## config.mk

```make
export PLATFORM = ihp-sg13g2
export DESIGN_NAME = branch_resolver
export DESIGN_NICKNAME = d
export VERILOG_FILES = /design/src/rtl/branch_resolver.sv
export SDC_FILE = /design/constraint.sdc
export NUM_CORES = 1
export LEC_CHECK = 0
export BUFFER_PORTS_ARGS = -buffer_cell sg13g2_buf_2
export CORE_ASPECT_RATIO = 0.9
export CORE_MARGIN = 20
export CORE_UTILIZATION = 56
export DETAILED_ROUTE_END_ITERATION = 12
export PLACE_DENSITY = 0.88
export SLEW_MARGIN = 20
export SYNTH_ARGS = -nofsm -noshare
export SYNTH_HDL_FRONTEND = slang
export SYNTH_SLANG_ARGS = --single-unit
```

## constraint.sdc

```tcl
create_clock -name CLK -period 3.6 [get_ports CLK]
set_clock_uncertainty 0.1 [all_clocks]
set_input_delay 0.36 -clock CLK [delete_from_list [all_inputs] [get_ports CLK]]
set_output_delay 0.36 -clock CLK [all_outputs]
set_load 0.01 [all_outputs]
```

## src/rtl/branch_resolver.sv

```systemverilog
// Branch prediction tracker: queues in-flight predictions at fetch,
// checks them at EX resolve, drives BTB write-back and flush/redirect.
//
// Ports:
//   CLK, nRST                      clock, async active-low reset
//   fetch_valid/fetch_pc           push request and PC of the fetched instr
//   pred_taken/pred_target         BTB prediction for fetch_pc
//   res_valid/res_is_branch        pop request (oldest instr resolves)
//   res_taken/res_target           actual branch outcome and target
//   full                           queue holds DEPTH entries
//   wen/pc_w/target_w/taken_w      BTB update, one-cycle pulse
//   flush/redirect_pc              mispredict squash and correct next PC
//   mispredict_count               saturating mispredict counter
//   error                          sticky pop-while-empty flag
module branch_resolver #(
    parameter int DEPTH = 4,
    parameter int CNTW  = 16
) (
    input  logic            CLK,
    input  logic            nRST,
    input  logic            fetch_valid,
    input  logic [31:0]     fetch_pc,
    input  logic            pred_taken,
    input  logic [31:0]     pred_target,
    input  logic            res_valid,
    input  logic            res_is_branch,
    input  logic            res_taken,
    input  logic [31:0]     res_target,
    output logic            full,
    output logic            wen,
    output logic [31:0]     pc_w,
    output logic [31:0]     target_w,
    output logic            taken_w,
    output logic            flush,
    output logic [31:0]     redirect_pc,
    output logic [CNTW-1:0] mispredict_count,
    output logic            error
);
    localparam int AW = $clog2(DEPTH);
    localparam logic [AW:0] FULLC = (AW+1)'(DEPTH);

    logic [31:0]   q_pc  [DEPTH];
    logic          q_pt  [DEPTH];
    logic [31:0]   q_tgt [DEPTH];
    logic [AW-1:0] rd_ptr;
    logic [AW-1:0] wr_ptr;
    logic [AW:0]   count;

    logic        pop;
    logic        push;
    logic        bad_pop;
    logic        mis;
    logic [31:0] head_pc;
    logic [31:0] pc_inc;
    logic [31:0] pred_next;
    logic [31:0] act_next;

    assign full = (count == FULLC);

    // While flush is high the pipeline is presenting wrong-path work,
    // so both ends of the queue are frozen.
    always_comb begin
        pop       = res_valid && !flush && (count != '0);
        bad_pop   = res_valid && !flush && (count == '0);
        push      = fetch_valid && !flush && (!full || pop);
        head_pc   = q_pc[rd_ptr];
        pc_inc    = head_pc + 32'd4;
        pred_next = q_pt[rd_ptr] ? q_tgt[rd_ptr] : pc_inc;
        act_next  = (res_is_branch && res_taken) ? res_target : pc_inc;
        mis       = pop && (pred_next != act_next);
    end

    // Payload storage needs no reset; count/pointers define validity.
    always_ff @(posedge CLK) begin
        if (push && !mis) begin
            q_pc[wr_ptr]  <= fetch_pc;
            q_pt[wr_ptr]  <= pred_taken;
            q_tgt[wr_ptr] <= pred_target;
        end
    end

    // Queue control. A mispredict empties the queue at the same edge
    // that raises flush, so a same-cycle push is discarded.
    always_ff @(posedge CLK or negedge nRST) begin
        if (!nRST) begin
            rd_ptr <= '0;
            wr_ptr <= '0;
            count  <= '0;
        end else if (mis) begin
            rd_ptr <= '0;
            wr_ptr <= '0;
            count  <= '0;
        end else begin
            if (push) wr_ptr <= wr_ptr + 1'b1;
            if (pop)  rd_ptr <= rd_ptr + 1'b1;
            count <= count + (AW+1)'(push) - (AW+1)'(pop);
        end
    end

    // Registered resolve outputs.
    always_ff @(posedge CLK or negedge nRST) begin
        if (!nRST) begin
            wen              <= 1'b0;
            pc_w             <= '0;
            target_w         <= '0;
            taken_w          <= 1'b0;
            flush            <= 1'b0;
            redirect_pc      <= '0;
            mispredict_count <= '0;
            error            <= 1'b0;
        end else begin
            wen   <= pop && res_is_branch;
            flush <= mis;
            if (pop && res_is_branch) begin
                pc_w     <= head_pc;
                target_w <= res_target;
                taken_w  <= res_taken;
            end
            if (mis) begin
                redirect_pc <= act_next;
                if (mispredict_count != '1)
                    mispredict_count <= mispredict_count + 1'b1;
            end
            if (bad_pop) error <= 1'b1;
        end
    end
endmodule

```

==> results.md, run 1 <==
- Data on the critical path is required at its endpoint by about 3700 ps.
- TritonCTS built the clock tree.
- The maximum fanout count along the critical path is 8.
- The final-stage net count is roughly 2,400.
- The final routed wire length divided by cell count is 37.1 µm.
- Max-cap violations in this run came to 0.
- In this run, CTS created clock tree buffers numbering 57.
- The via count normalized by instance count is 6.65.
- After detailed routing, the number of remaining DRC violations is 0.
- The run finished with clean final reports.
- For this configuration, the core starts out at a cell density of 0.568.
- The count of vias placed by the detailed router is about 15,000.
- The number of instances on the worst hold path is 2.
- The number of antenna violations at the first check in global routing came to 1.
- For this design the ratio of total power to cell area is around 420 nW/µm².
- The leading register cell type out of synthesis is dfrbpq_1.
- The final setup TNS is 0 ps.
- In this run the count of I/O pins placed on the die edge is 220.
- The instance count of the mapped netlist is 1,675.
- The repair_antennas step left the layout with diodes totalling 0.
- The core region is 65,800 µm².
- Once routing completed, OpenROAD measured the worst setup slack at 41.8 ps.
- The beginning of the worst register-to-register path is rd_ptr[0]$_DFFE_PN0P_.
- The standard cell area after detailed placement is a little over 40,000 µm².
- The beginning of the worst hold path is fetch_pc[26].
- The pin count of the biggest net entering global routing is 9.
- The leakage dissipation is approximately 1800 nW.
- The number of failing hold endpoints at the final stage came to 0.
- At the pin with the least slew margin, the transition time is 732 ps.
- After global routing the overflow that remains totals 0.
- After clock tree synthesis, the clock-pin slew on the worst setup and hold paths is ~30 ps.
- The last weighted congestion value of the routability-driven placer is 0.563.
- After synthesis the cells add up to 37,400 µm².
- The post-route clock period utilization is 0.988.
- The worst hold path terminates at q_pc[0][26]$_DFFE_PP_.
- The floorplan step set the die width to 312 µm.
- The max-slew headroom at the worst pin is 0.708.
- VDD sags by at most 0.00702 V.
- The synthesized netlist contains 36 unique library cells.
- The average size of a mapped cell is roughly 22 µm².
- Derived from the worst setup path, the maximum achievable clock frequency is 281 MHz.
- The clock period minus final worst setup slack is 3560 ps.
- Counting along the longest clock path gives a buffer depth of 3.
- The total wire length is approximately 84 mm.
- The final cell area excluding filler cells is 43,000 µm².
- The number of buffer cells added on primary ports is 219.
- Timing analysis after detailed placement gives a worst setup slack of -22.1 ps.
- Measured along the y axis, the die boundary spans approximately 290 µm.
- The worst setup path is launched from a flip-flop.
- The half-perimeter wire length of the detailed placement result is around 67 mm.
- The tree is rooted in a buf_8.
- Relative to the synthesized area, the layout overhead comes to 15.0%.
- The overall routing resource usage is 0.119.
- The share of the Yosys chip area taken by registers is 0.501.
- The count of nets left with antenna violations after detail routing is 0.
- The worst register-to-register path ends at redirect_pc[12]$_DFFE_PN0P_.
- CTS saw 383 sinks.
- The start-to-end type of the worst setup path is flip-flop to flip-flop.
- The kind of end point of the critical path is a flip-flop.
- Measured in cells, the most critical reg-to-reg path has a length of 18.
- The first-pass GRT wire length is 122 mm.
- Setup violations remaining at the end of the flow were counted as 0.
- The count of state elements after synthesis is 383.
- The number of global-route vias before repair is 15,300.
- The count of inserted tapcells is 0.
- The path class of the lowest-slack min-delay path is input port to flip-flop.
- The total iterations of the first detailed-routing run is 5.
- The total number of H-tree levels is 3.
- The clock latency of the later-clocked register in the worst-skew pair is approximately 340 ps.
- For this run, the number of Yosys warnings is 1.
- The number of slew-limit violations in the final report is 0.
- The initialized floorplan defines 64 standard-cell rows.
- The floorplan step defined a die boundary enclosing 89,100 µm².
- The number of max-fanout violations in the final report is 0.
- The reg-to-reg setup timing slack is ~42 ps.
- In the final layout, the share of cells above drive strength 1 is 0.165.
- At the worst endpoint, the arrival time is 3670 ps.
- The detailed router finished its first iteration with 1,181 violations.
==> cell usage after synthesis, types with 3 or more instances <==
cell / n / share of area
nor3_1: 26 / 0.0063
buf_2: 36 / 0.0087
nand2_1: 101 / 0.020
a221oi_1: 13 / 0.0050
nand3_1: 36 / 0.0087
a21o_1: 12 / 0.0041
mux2_1: 351 / 0.17
nor4_2: 11 / 0.0064
nand2b_1: 28 / 0.0068
xor2_1: 34 / 0.013
nand3b_1: 8 / 0.0027
or2_1: 5 / 0.0012
or3_1: 4 / 0.0014
nand4_1: 42 / 0.012
nor2b_1: 23 / 0.0056
a22oi_1: 12 / 0.0035
dfrbpq_1: 383 / 0.50
and4_1: 11 / 0.0043
nor2_1: 42 / 0.0081
or4_1: 6 / 0.0023
buf_16: 29 / 0.035
and2_1: 12 / 0.0029
xnor2_1: 53 / 0.021
buf_8: 11 / 0.0069
buf_4: 18 / 0.0070
mux4_1: 66 / 0.067
buf_1: 85 / 0.016
and3_1: 10 / 0.0034
a21oi_1: 37 / 0.0090
inv_1: 42 / 0.0061
nor3_2: 3 / 0.0013
o21ai_1: 93 / 0.023
nor4_1: 26 / 0.0076
a21oi_2: 4 / 0.0016
==> sequential cells by signal (all words and copies together), names as in the netlist <==
name,cells
count,3
error,1
flush,1
mispredict_count,16
pc_w,32
q_pc,128
q_pt,4
q_tgt,128
rd_ptr,2
redirect_pc,32
taken_w,1
target_w,32
wen,1
wr_ptr,2
==> timing repair <==
action	CTS	global route
pin swaps	0	13
endpoints found under the setup margin	38	265
hold buffers	0	0
gates resized for setup	1	20
setup buffers	0	34
==> per-stage QoR <==
| step | total power, W | hold WS, ps | std cells | utilization |
|---|---|---|---|---|
| floorplan | 0.0129 | 188 | 1934 | - |
| global placement | 0.0142 | 171 | 2171 | 0.611 |
| detailed placement | 0.0145 | 178 | 2171 | 0.611 |
| CTS | 0.0178 | 107 | 2229 | 0.648 |
| global route | 0.0186 | 96.5 | 2263 | 0.653 |
| finish | 0.0180 | 143 | 2263 | 0.653 |
==> final cells by class <==
cell class / instances / area (µm²)
clock inverter: 1 / 5.44
multi-input combinational: 1070 / 15700
fill: 2890 / 22800
timing repair buffer: 450 / 4050
tie: 260 / 1890
clock buffer: 57 / 2390
inverter: 42 / 229
sequential: 383 / 18800
==> how the worst max path moves through the flow <==
stage / cells after the start / slack (ps) / start / end
2_1_floorplan: 19 / 660 / rd_ptr[0]$_DFFE_PN0P_ / q_pc[2][0]$_DFFE_PP_
5_1_grt: 17 / -10 / rd_ptr[0]$_DFFE_PN0P_ / q_pc[1][14]$_DFFE_PP_
3_3_place_gp: 16 / 70 / rd_ptr[0]$_DFFE_PN0P_ / q_pc[1][31]$_DFFE_PP_
4_1_cts: 15 / 9 / rd_ptr[0]$_DFFE_PN0P_ / redirect_pc[12]$_DFFE_PN0P_
3_5_place_dp: 16 / -20 / rd_ptr[0]$_DFFE_PN0P_ / q_tgt[1][31]$_DFFE_PP_
6_report: 18 / 40 / rd_ptr[0]$_DFFE_PN0P_ / redirect_pc[12]$_DFFE_PN0P_
==> metal layers <==
| metal | wire, µm | track usage |
|---|---|---|
| Metal4 | 4330 | 0.00221 |
| Metal5 | 924 | 0.00318 |
| Metal2 | 41200 | 0.286 |
| Metal3 | 37500 | 0.194 |
==> worst max-delay path, cell delays in order, from the launching register on <==
cell and delay, ps:
dfrbpq_1 210, buf_8 120, buf_2 130, mux4_1 270, buf_1 120, nand3_1 90, buf_4 110, nor4_2 210
buf_2 180, buf_1 130, nand2_1 110, mux2_1 160, a21o_1 140, o21ai_1 70, nand4_1 110, nor3_2 90
nor2_1 560, buf_4 320, mux2_1 180
==> cell families after synthesis <==
group,after synthesis,share of synthesized area
AO/OA/AOI/OAI,171,0.0457
XOR/XNOR,87,0.0338
buffers and inverters,221,0.0804
flip-flops,383,0.501
multiplexers,417,0.237
other,1,0.000194
AND/OR/NAND/NOR,395,0.101
==> layout by cell type (no fill, tap or decap), drive strengths merged <==
| cell type | netlist | layout |
|---|---|---|
| nor2 | 43 | 43 |
| and3 | 10 | 10 |
| or3 | 4 | 4 |
| dfrbpq | 383 | 383 |
| a21o | 12 | 12 |
| or2 | 5 | 5 |
| mux2 | 351 | 351 |
| nand3b | 8 | 8 |
| nor2b | 23 | 23 |
| nand4 | 42 | 42 |
| xnor2 | 53 | 53 |
| nor3 | 29 | 29 |
| o21ai | 93 | 93 |
| nand2 | 101 | 101 |
| buf | 179 | 507 |
| and4 | 11 | 11 |
| nand2b | 28 | 28 |
| tiehi | 1 | 260 |
| and2 | 12 | 12 |
| a21oi | 41 | 41 |
| mux4 | 66 | 66 |
| xor2 | 34 | 34 |
| nor4 | 37 | 37 |
| a22oi | 12 | 12 |
| a221oi | 13 | 13 |
| nand3 | 36 | 36 |
| or4 | 6 | 6 |
| inv | 42 | 43 |
==> where the power goes <==
| group | switching, W | internal [W] | total [W] |
|---|---|---|---|
| Sequential | 0.000803 | 0.00856 | 0.00936 |
| Clock | 0.00120 | 0.00211 | 0.00331 |
| Combinational | 0.00266 | 0.00267 | 0.00533 |
(Power assumes the default switching activity.)
==> run 2: changes to the inputs <==
CORE_UTILIZATION = 25   (was 56)
PLACE_DENSITY = 0.5   (was 0.88)
==> results.md, run 2 (synthesized netlist as in run 1, its figures left out) <==
- The sequential share of power is 0.503 (-0.017).
- The total length of routed Metal4 wires is 1.62 mm (-63%).
- In the layout the commonest cells are dfrbpq_1 (383), mux2_1 (351), buf_2 (271), tiehi (260), buf_1 (204).
- The net switching fraction of the power is 0.256 (-0.00260).
- The count of nets left with antenna violations after detail routing was 0 (unchanged).
- The area of the die came to 182,000 µm² (+100%).
- In the final layout, the registers with the most flip-flops are q_pc x128, q_tgt x128.
- The via count normalized by instance count came to 6.21 (-6.6%).
- The total buffers and inverters traversed by the critical path came to 5 (-2).
- The kind of cell with the highest combined delay along the critical path is simple AND/OR/NAND/NOR gates.
- The number of global-route vias before repair is 15,900 (+3.5%).
- The power after layout is 0.0185 W (+2.8%).
- The final cell count without fillers is 2,350 (+3.8%).
- The wire length on Metal2 was 44.9 mm (+9.0%).
- The aggregate global routing overflow was 0 (unchanged).
- The total number of H-tree levels is 3 (unchanged).
- The overall routing resource usage is 0.0657 (-0.0533).
- The count of vias placed by the detailed router is 14,600 (-3.0%).
- The instance count after placement with tap cells included came to 2,280 (+5.0%).
- The total iterations of the first detailed-routing run was 4 (-1).
- The final-stage net count came to 2,454 (+3.7%).
- The count of routing violations after the opening detailed-route iteration came to 638 (-46%).
- The pin count of the biggest net entering global routing is 9 (unchanged).
- STA classifies the critical path endpoint as a flip-flop.
- The leakage dissipation is 6750 nW (+280%).
- Setup repair after global routing left no endpoint under its margin.
- The total wire length is 93.6 mm (+12%).
- The sum of Metal3 wire segment lengths after detailed routing was 47.1 mm (+26%).
- The first-pass GRT wire length came to 133 mm (+9.5%).
- The start-to-end type of the worst setup path is flip-flop to flip-flop.
- The proportion of power drawn by the clock network is 0.193 (+0.009).
- The path class of the lowest-slack min-delay path is flip-flop to flip-flop.
- The horizontal die dimension is 448 µm (+43%).
- The total power divided by cell area is 416 nW/µm² (-0.56%).
- The run finished with clean final reports.
- The sink count of the clock tree is 383 (unchanged).
- The clock transition at the registers of the reported paths is 20 ps (about the same).
- The site row count is 96 (+50%).
- The number of buffers inserted during clock tree synthesis is 57 (unchanged).
- The number of buffers on the longest clock path is 3 (unchanged).
- The number of antenna violations at the first check in global routing is 1 (unchanged).
- The cell-internal power is 0.0138 W (+3.1%).
- The effective utilization at floorplan is 0.253 (-0.315).
- The max-slew headroom at the worst pin is 0.778 (+0.0696).
- The switching power summed over all nets is 0.00474 W (+1.8%).
- The Metal2 global-route usage came to 0.143 (-0.144).
- The half-perimeter wire length of the detailed placement result came to 77.7 mm (+16%).
- The standard cell area after detailed placement came to 41,800 µm² (+3.8%).
- The area used by multi-input combinational logic was 15,600 µm² (-0.31%).
- The fill cell total of the finished layout is 9,587 (+230%).
- The max-capacitance violation count is 0 (unchanged).
- The arrival time of data at the critical path endpoint is 3460 ps (-210 ps).
- The final worst setup slack is 203 ps (+161 ps).
- The maximum fanout count along the critical path is 8 (unchanged).
- The number of max-fanout violations in the final report came to 0 (unchanged).
- The CTS tree is done.
- The sequential cell area is 18,800 µm² (unchanged).
- The area growth from synthesis to final layout is 18.8%.
- The final cell area excluding filler cells is 44,500 µm² (+3.4%).
- The final setup TNS is 0 ps (unchanged).
- The clock latency of the later-clocked register in the worst-skew pair is 290 ps (-50 ps).
- The data required time of the worst path is 3670 ps (-40 ps).
- The combinational fraction of design power is 0.304 (+0.008).
- The post-route clock period utilization came to 0.944 (-0.0447).
- Traced cell by cell, the critical path runs through buf_1, buf_2, mux4_1, xor2_1, nor4_1, a21oi_1, nor4_1, nand4_1, o21ai_1, nand4_1, or3_1, buf_4, a21oi_2, buf_8, buf_4, mux2_1.
- The count of inserted tapcells is 0 (unchanged).
- The number of buffer cells added on primary ports is 219 (unchanged).
- The total I/O pin count is 220 (unchanged).
- The tree is rooted in a buf_16.
- The Metal4 layer usage reported by global route is 0.000595 (-0.00162).
- The number of setup violations in the final report is 0 (unchanged).
- The count of hold buffers inserted by post-cts repair is 0 (unchanged).
- The fmax came to 294 MHz (+4.7%).
- The launching element type of the critical path is a flip-flop.
- The number of slew-limit violations in the final report is 0 (unchanged).
- The most common cell after layout, fill and taps aside is dfrbpq_1.
- The DRC violation count after routing came to 0 (unchanged).
- The Metal3 demand-to-capacity share in global routing is 0.121 (-0.0724).
- The clock period minus final worst setup slack came to 3400 ps (-161 ps).
- The delay of the slowest critical-path stage is 350 ps (-210 ps).
- The slew at the pin closest to its max-slew limit is 558 ps (-175 ps).
- The chip height is 407 µm (+43%).
- The number of antenna cells inserted was 0 (unchanged).
- The worst setup timing slack at the placement stage came to 117 ps (+139 ps).
- The core box area was 148,000 µm² (+120%).
- The final routed wire length divided by cell count is 39.8 µm (+7.5%).
- The last weighted congestion value of the routability-driven placer is 0.532 (-5.5%).
- The largest individual stage delay along the critical path comes from the cell mux4_1.
- The fraction of layout instances using a drive strength above 1 is 0.174 (+0.00964).
- The number of failing hold endpoints at the final stage came to 0 (unchanged).
- The peak supply drop came to 0.00734 V (+4.4%).
- The layer with the highest usage after global routing is Metal2.
run 2: worst paths after layout:
kind                                                          to  depth (start not counted)                   from  slack, ps
worst max-delay path                      q_tgt[2][11]$_DFFE_PP_                         16  rd_ptr[0]$_DFFE_PN0P_        200
worst max register to register            q_tgt[2][11]$_DFFE_PP_                         16  rd_ptr[0]$_DFFE_PN0P_        200
min in group asynchronous            redirect_pc[14]$_DFFE_PN0P_                          1                   nRST        270
worst min-delay path                        pc_w[12]$_DFFE_PN0P_                          2   pc_w[12]$_DFFE_PN0P_        180
worst min register to register              pc_w[12]$_DFFE_PN0P_                          2   pc_w[12]$_DFFE_PN0P_        180
max in group asynchronous       mispredict_count[13]$_DFFE_PN0P_                          5                   nRST       2160
run 2: per-layer routing:
| metal | up-vias | part of all wire |
|---|---|---|
| Metal5 | - | 0.00028 |
| Metal4 | 6 | 0.017 |
| Metal3 | 239 | 0.50 |
| Metal2 | 6900 | 0.48 |
| Metal1 | 7457 | - |
run 2: area by class of cell:
cell class                      instances  share of cell area
Clock inverter                          1            0.000122
Inverter                               42             0.00514
Clock buffer                           57              0.0581
Sequential cell                       383               0.422
Multi-Input combinational cell       1070               0.352
Tie cell                              260              0.0424
Timing Repair Buffer                  537               0.120
run 2: what timing repair did:
| action | 4_1_cts | 5_1_grt |
|---|---|---|
| endpoints found under the setup margin | 0 | 260 |
| setup buffers | 0 | 12 |
| hold endpoints to repair | 0 | 0 |
| resized for setup | 0 | 6 |
run 2: power by group through the flow:
stage                     Combinational, W  Sequential, W  Clock, W
after global routing               0.00611        0.00948   0.00378
after global placement             0.00555        0.00932         0
after CTS                          0.00563        0.00933   0.00363
final                              0.00563        0.00930   0.00358
after floorplan                    0.00373        0.00917         0
after detailed placement           0.00560        0.00936         0
run 2: metrics by stage:
stage | util | hold slack (ps)
final | 0.301 | 183
after global placement | 0.282 | 173
after detailed placement | 0.282 | 175
after floorplan | - | 188
after CTS | 0.300 | 119
after global routing | 0.301 | 110
run 2: worst register-to-register path, stage by stage, from the launching register on:
cell and delay [ps]:
dfrbpq_1 220, buf_1 270, buf_2 250, mux4_1 350, xor2_1 200, nor4_1 190
a21oi_1 100, nor4_1 180, nand4_1 150, o21ai_1 140, nand4_1 220, or3_1 230
buf_4 100, a21oi_2 110, buf_8 140, buf_4 150, mux2_1 170
==> run 3: changes to the inputs <==
PLACE_DENSITY = default   (was 0.5)
clock period = 3.8 ns   (was 3.6 ns; I/O delays follow)
==> results.md, run 3 (synthesized netlist as in run 1, its figures left out) <==
- The sequential share of power is 0.507 (+0.004).
- The area of the die is 182,000 µm² (unchanged).
- The via count normalized by instance count is 6.30 (+1.4%).
- The total number of H-tree levels is 3 (unchanged).
- The sink count of the clock tree is 383 (unchanged).
- The library cell used most frequently in the layout, excluding fill and tap cells, is dfrbpq_1.
- The total I/O pin count is 220 (unchanged).
- The leakage dissipation is 6810 nW (+0.89%).
- The final setup TNS is 0 ps (unchanged).
- The power after layout is 0.0173 W (-6.3%).
- The horizontal die dimension is 448 µm (unchanged).
- The number of setup violations in the final report came to 0 (unchanged).
- The total power divided by cell area was 398 nW/µm² (-4.3%).
- The total buffers and inverters traversed by the critical path is 8 (+3).
- The clock latency of the later-clocked register in the worst-skew pair is 290 ps (about the same).
- The top cell types in the final layout, fill and taps aside, are dfrbpq_1 (383), mux2_1 (351), tiehi (260), buf_2 (253), buf_1 (148).
- The site row count came to 96 (unchanged).
- The CTS tree is done.
- The signal on the critical path passes through buf_4, buf_4, buf_4, mux4_1, nand4_1, buf_1, nor4_2, buf_1, a22oi_1, nand3b_1, nor4_1, buf_1, nand4_1, a21o_1, or3_1, a21oi_2, buf_8, buf_4, mux2_1.
- Setup repair after global routing left no endpoint under its margin.
- The highest-delay cell along the critical path is mux4_1.
- The number of failing hold endpoints at the final stage was 0 (unchanged).
- The kind of end point of the critical path is a flip-flop.
- The clock transition at the registers of the reported paths is 30 ps (about the same).
- The instance count after placement with tap cells included is 2,199 (-3.6%).
- The number of max-fanout violations in the final report is 0 (unchanged).
- The total wire length is 92.4 mm (-1.3%).
- The count of hold buffers inserted by post-cts repair is 0 (unchanged).
- The final cell area excluding filler cells came to 43,500 µm² (-2.1%).
- The start-to-end type of the worst setup path is flip-flop to flip-flop.
- The number of slew-limit violations in the final report came to 0 (unchanged).
- The clock period minus final worst setup slack is 3610 ps (+211 ps).
- The flow ran to the end, and the final reports show no timing, DRC or antenna violations.
- The number of antenna violations at the first check in global routing came to 1 (unchanged).
- The proportion of power drawn by the clock network is 0.196 (+0.003).
- The cell-internal power is 0.0129 W (-6.4%).
- The post-route clock period utilization is 0.950 (+0.00596).
- The number of global-route vias before repair is 15,000 (-5.2%).
- The peak supply drop is 0.00882 V (+20%).
- The largest registers in the layout are q_pc x128, q_tgt x128.
- The final routed wire length divided by cell count is 40.9 µm (+2.6%).
- The count of nets left with antenna violations after detail routing is 0 (unchanged).
- The overall routing resource usage is 0.0641 (-0.00162).
- The aggregate global routing overflow is 0 (unchanged).
- The last weighted congestion value of the routability-driven placer is 0.525 (-1.3%).
- The switching power summed over all nets is 0.00446 W (-6.0%).
- The pin count of the biggest net entering global routing came to 9 (unchanged).
- STA classifies the critical path startpoint as a flip-flop.
- The chip height came to 407 µm (unchanged).
- The slew at the pin closest to its max-slew limit is 590 ps (+31.8 ps).
- The fmax was 277 MHz (-5.9%).
- The standard cell area after detailed placement came to 40,900 µm² (-2.0%).
- The combinational fraction of design power is 0.297 (-0.007).
- The max-slew headroom at the worst pin is 0.765 (-0.0127).
- The arrival time of data at the critical path endpoint is 3670 ps (+210 ps).
- The count of routing violations after the opening detailed-route iteration is 716 (+12%).
- Relative to the synthesized area, the layout overhead comes to 16.3%.
- The core box area came to 148,000 µm² (unchanged).
- The maximum fanout count along the critical path is 8 (unchanged).
- The gate family responsible for the most delay along the worst path is buffers and inverters.
- The number of buffer cells added on primary ports is 219 (unchanged).
- The data required time of the worst path is 3860 ps (+190 ps).
- The half-perimeter wire length of the detailed placement result came to 75.6 mm (-2.6%).
- The count of vias placed by the detailed router is 14,200 (-2.5%).
- The DRC violation count after routing was 0 (unchanged).
- The number of antenna cells inserted is 0 (unchanged).
- The number of buffers inserted during clock tree synthesis is 57 (unchanged).
- The final cell count without fillers is 2,259 (-3.9%).
- The count of inserted tapcells is 0 (unchanged).
- The total iterations of the first detailed-routing run is 5 (+1).
- The delay of the slowest critical-path stage is 240 ps (-110 ps).
- The number of buffers on the longest clock path is 3 (unchanged).
- The fraction of layout instances using a drive strength above 1 is 0.166 (-0.00847).
- In this run the clock root is driven by a buf_16.
- The effective utilization at floorplan was 0.253 (unchanged).
- The first-pass GRT wire length is 129 mm (-3.2%).
- The final-stage net count was 2,363 (-3.7%).
- The net switching fraction of the power is 0.257 (+0.000859).
- Counting stages on the worst path, the most repeated cell is buf_4.
- The path class of the lowest-slack min-delay path is flip-flop to flip-flop.
- The max-capacitance violation count is 0 (unchanged).
[run 3: changes by cell type in the layout (fill, tap and decap cells not counted)]
cell / previous run / this run
buf_1: 204 / 148
buf_16: 63 / 61
buf_2: 271 / 253
buf_4: 20 / 12
buf_8: 36 / 29
[run 3: worst paths after layout]
check	depth (start not counted)	slack, ps	to	from
max	19	190	q_tgt[1][11]$_DFFE_PP_	rd_ptr[0]$_DFFE_PN0P_
min reg2reg	2	180	target_w[27]$_DFFE_PN0P_	target_w[27]$_DFFE_PN0P_
min in group asynchronous	1	250	target_w[20]$_DFFE_PN0P_	nRST
max reg2reg	19	190	q_tgt[1][11]$_DFFE_PP_	rd_ptr[0]$_DFFE_PN0P_
min	2	180	target_w[27]$_DFFE_PN0P_	target_w[27]$_DFFE_PN0P_
max in group asynchronous	4	2420	redirect_pc[26]$_DFFE_PN0P_	nRST
[run 3: power by group through the flow]
stage	clock (W)	sequential [W]	combinational (W)
6_report	0.00339	0.00880	0.00515
5_1_grt	0.00357	0.00896	0.00556
4_1_cts	0.00343	0.00882	0.00513
3_5_place_dp	0	0.00885	0.00510
3_3_place_gp	0	0.00883	0.00504
2_1_floorplan	0	0.00868	0.00353
[run 3: worst min-delay path: cells and delay by family, from the launching register on]
kind	cells	cell delay, ps
DFF	1	170
AOI/OAI and AO/OA	1	40
and+or+nand+nor	1	30
[run 3: routing by layer]
metal   vias to the layer above  track usage  wire length (µm)
Metal5                        -     0.000148                67
Metal1                     7264            -                 -
Metal4                        6      0.00112              2290
Metal2                     6655        0.140             44200
Metal3                      307        0.117             45800
[run 3: stage by stage]
stage	worst slack [ps]	hold WS, ps	util
2_1_floorplan	863	188	-
3_3_place_gp	278	173	0.277
3_5_place_dp	264	175	0.277
4_1_cts	207	146	0.294
5_1_grt	1.01	145	0.294
6_report	191	180	0.294
[run 3: what timing repair did]
action / 4_1_cts / 5_1_grt
setup buffers: 0 / 2
gates resized for setup: 0 / 1
endpoints found under the hold margin: 0 / 0
setup endpoints to repair: 0 / 11
[run 3: cell type report]
cell class | instances | area (µm²)
multi-input cells | 1070 | 15600
clock buffers | 57 | 2590
flip-flops and latches | 383 | 18800
inverters | 42 | 229
clock inverters | 1 | 5.44
repair buffers | 446 | 4410
tie cells | 260 | 1890
fillers | 9556 | 104000
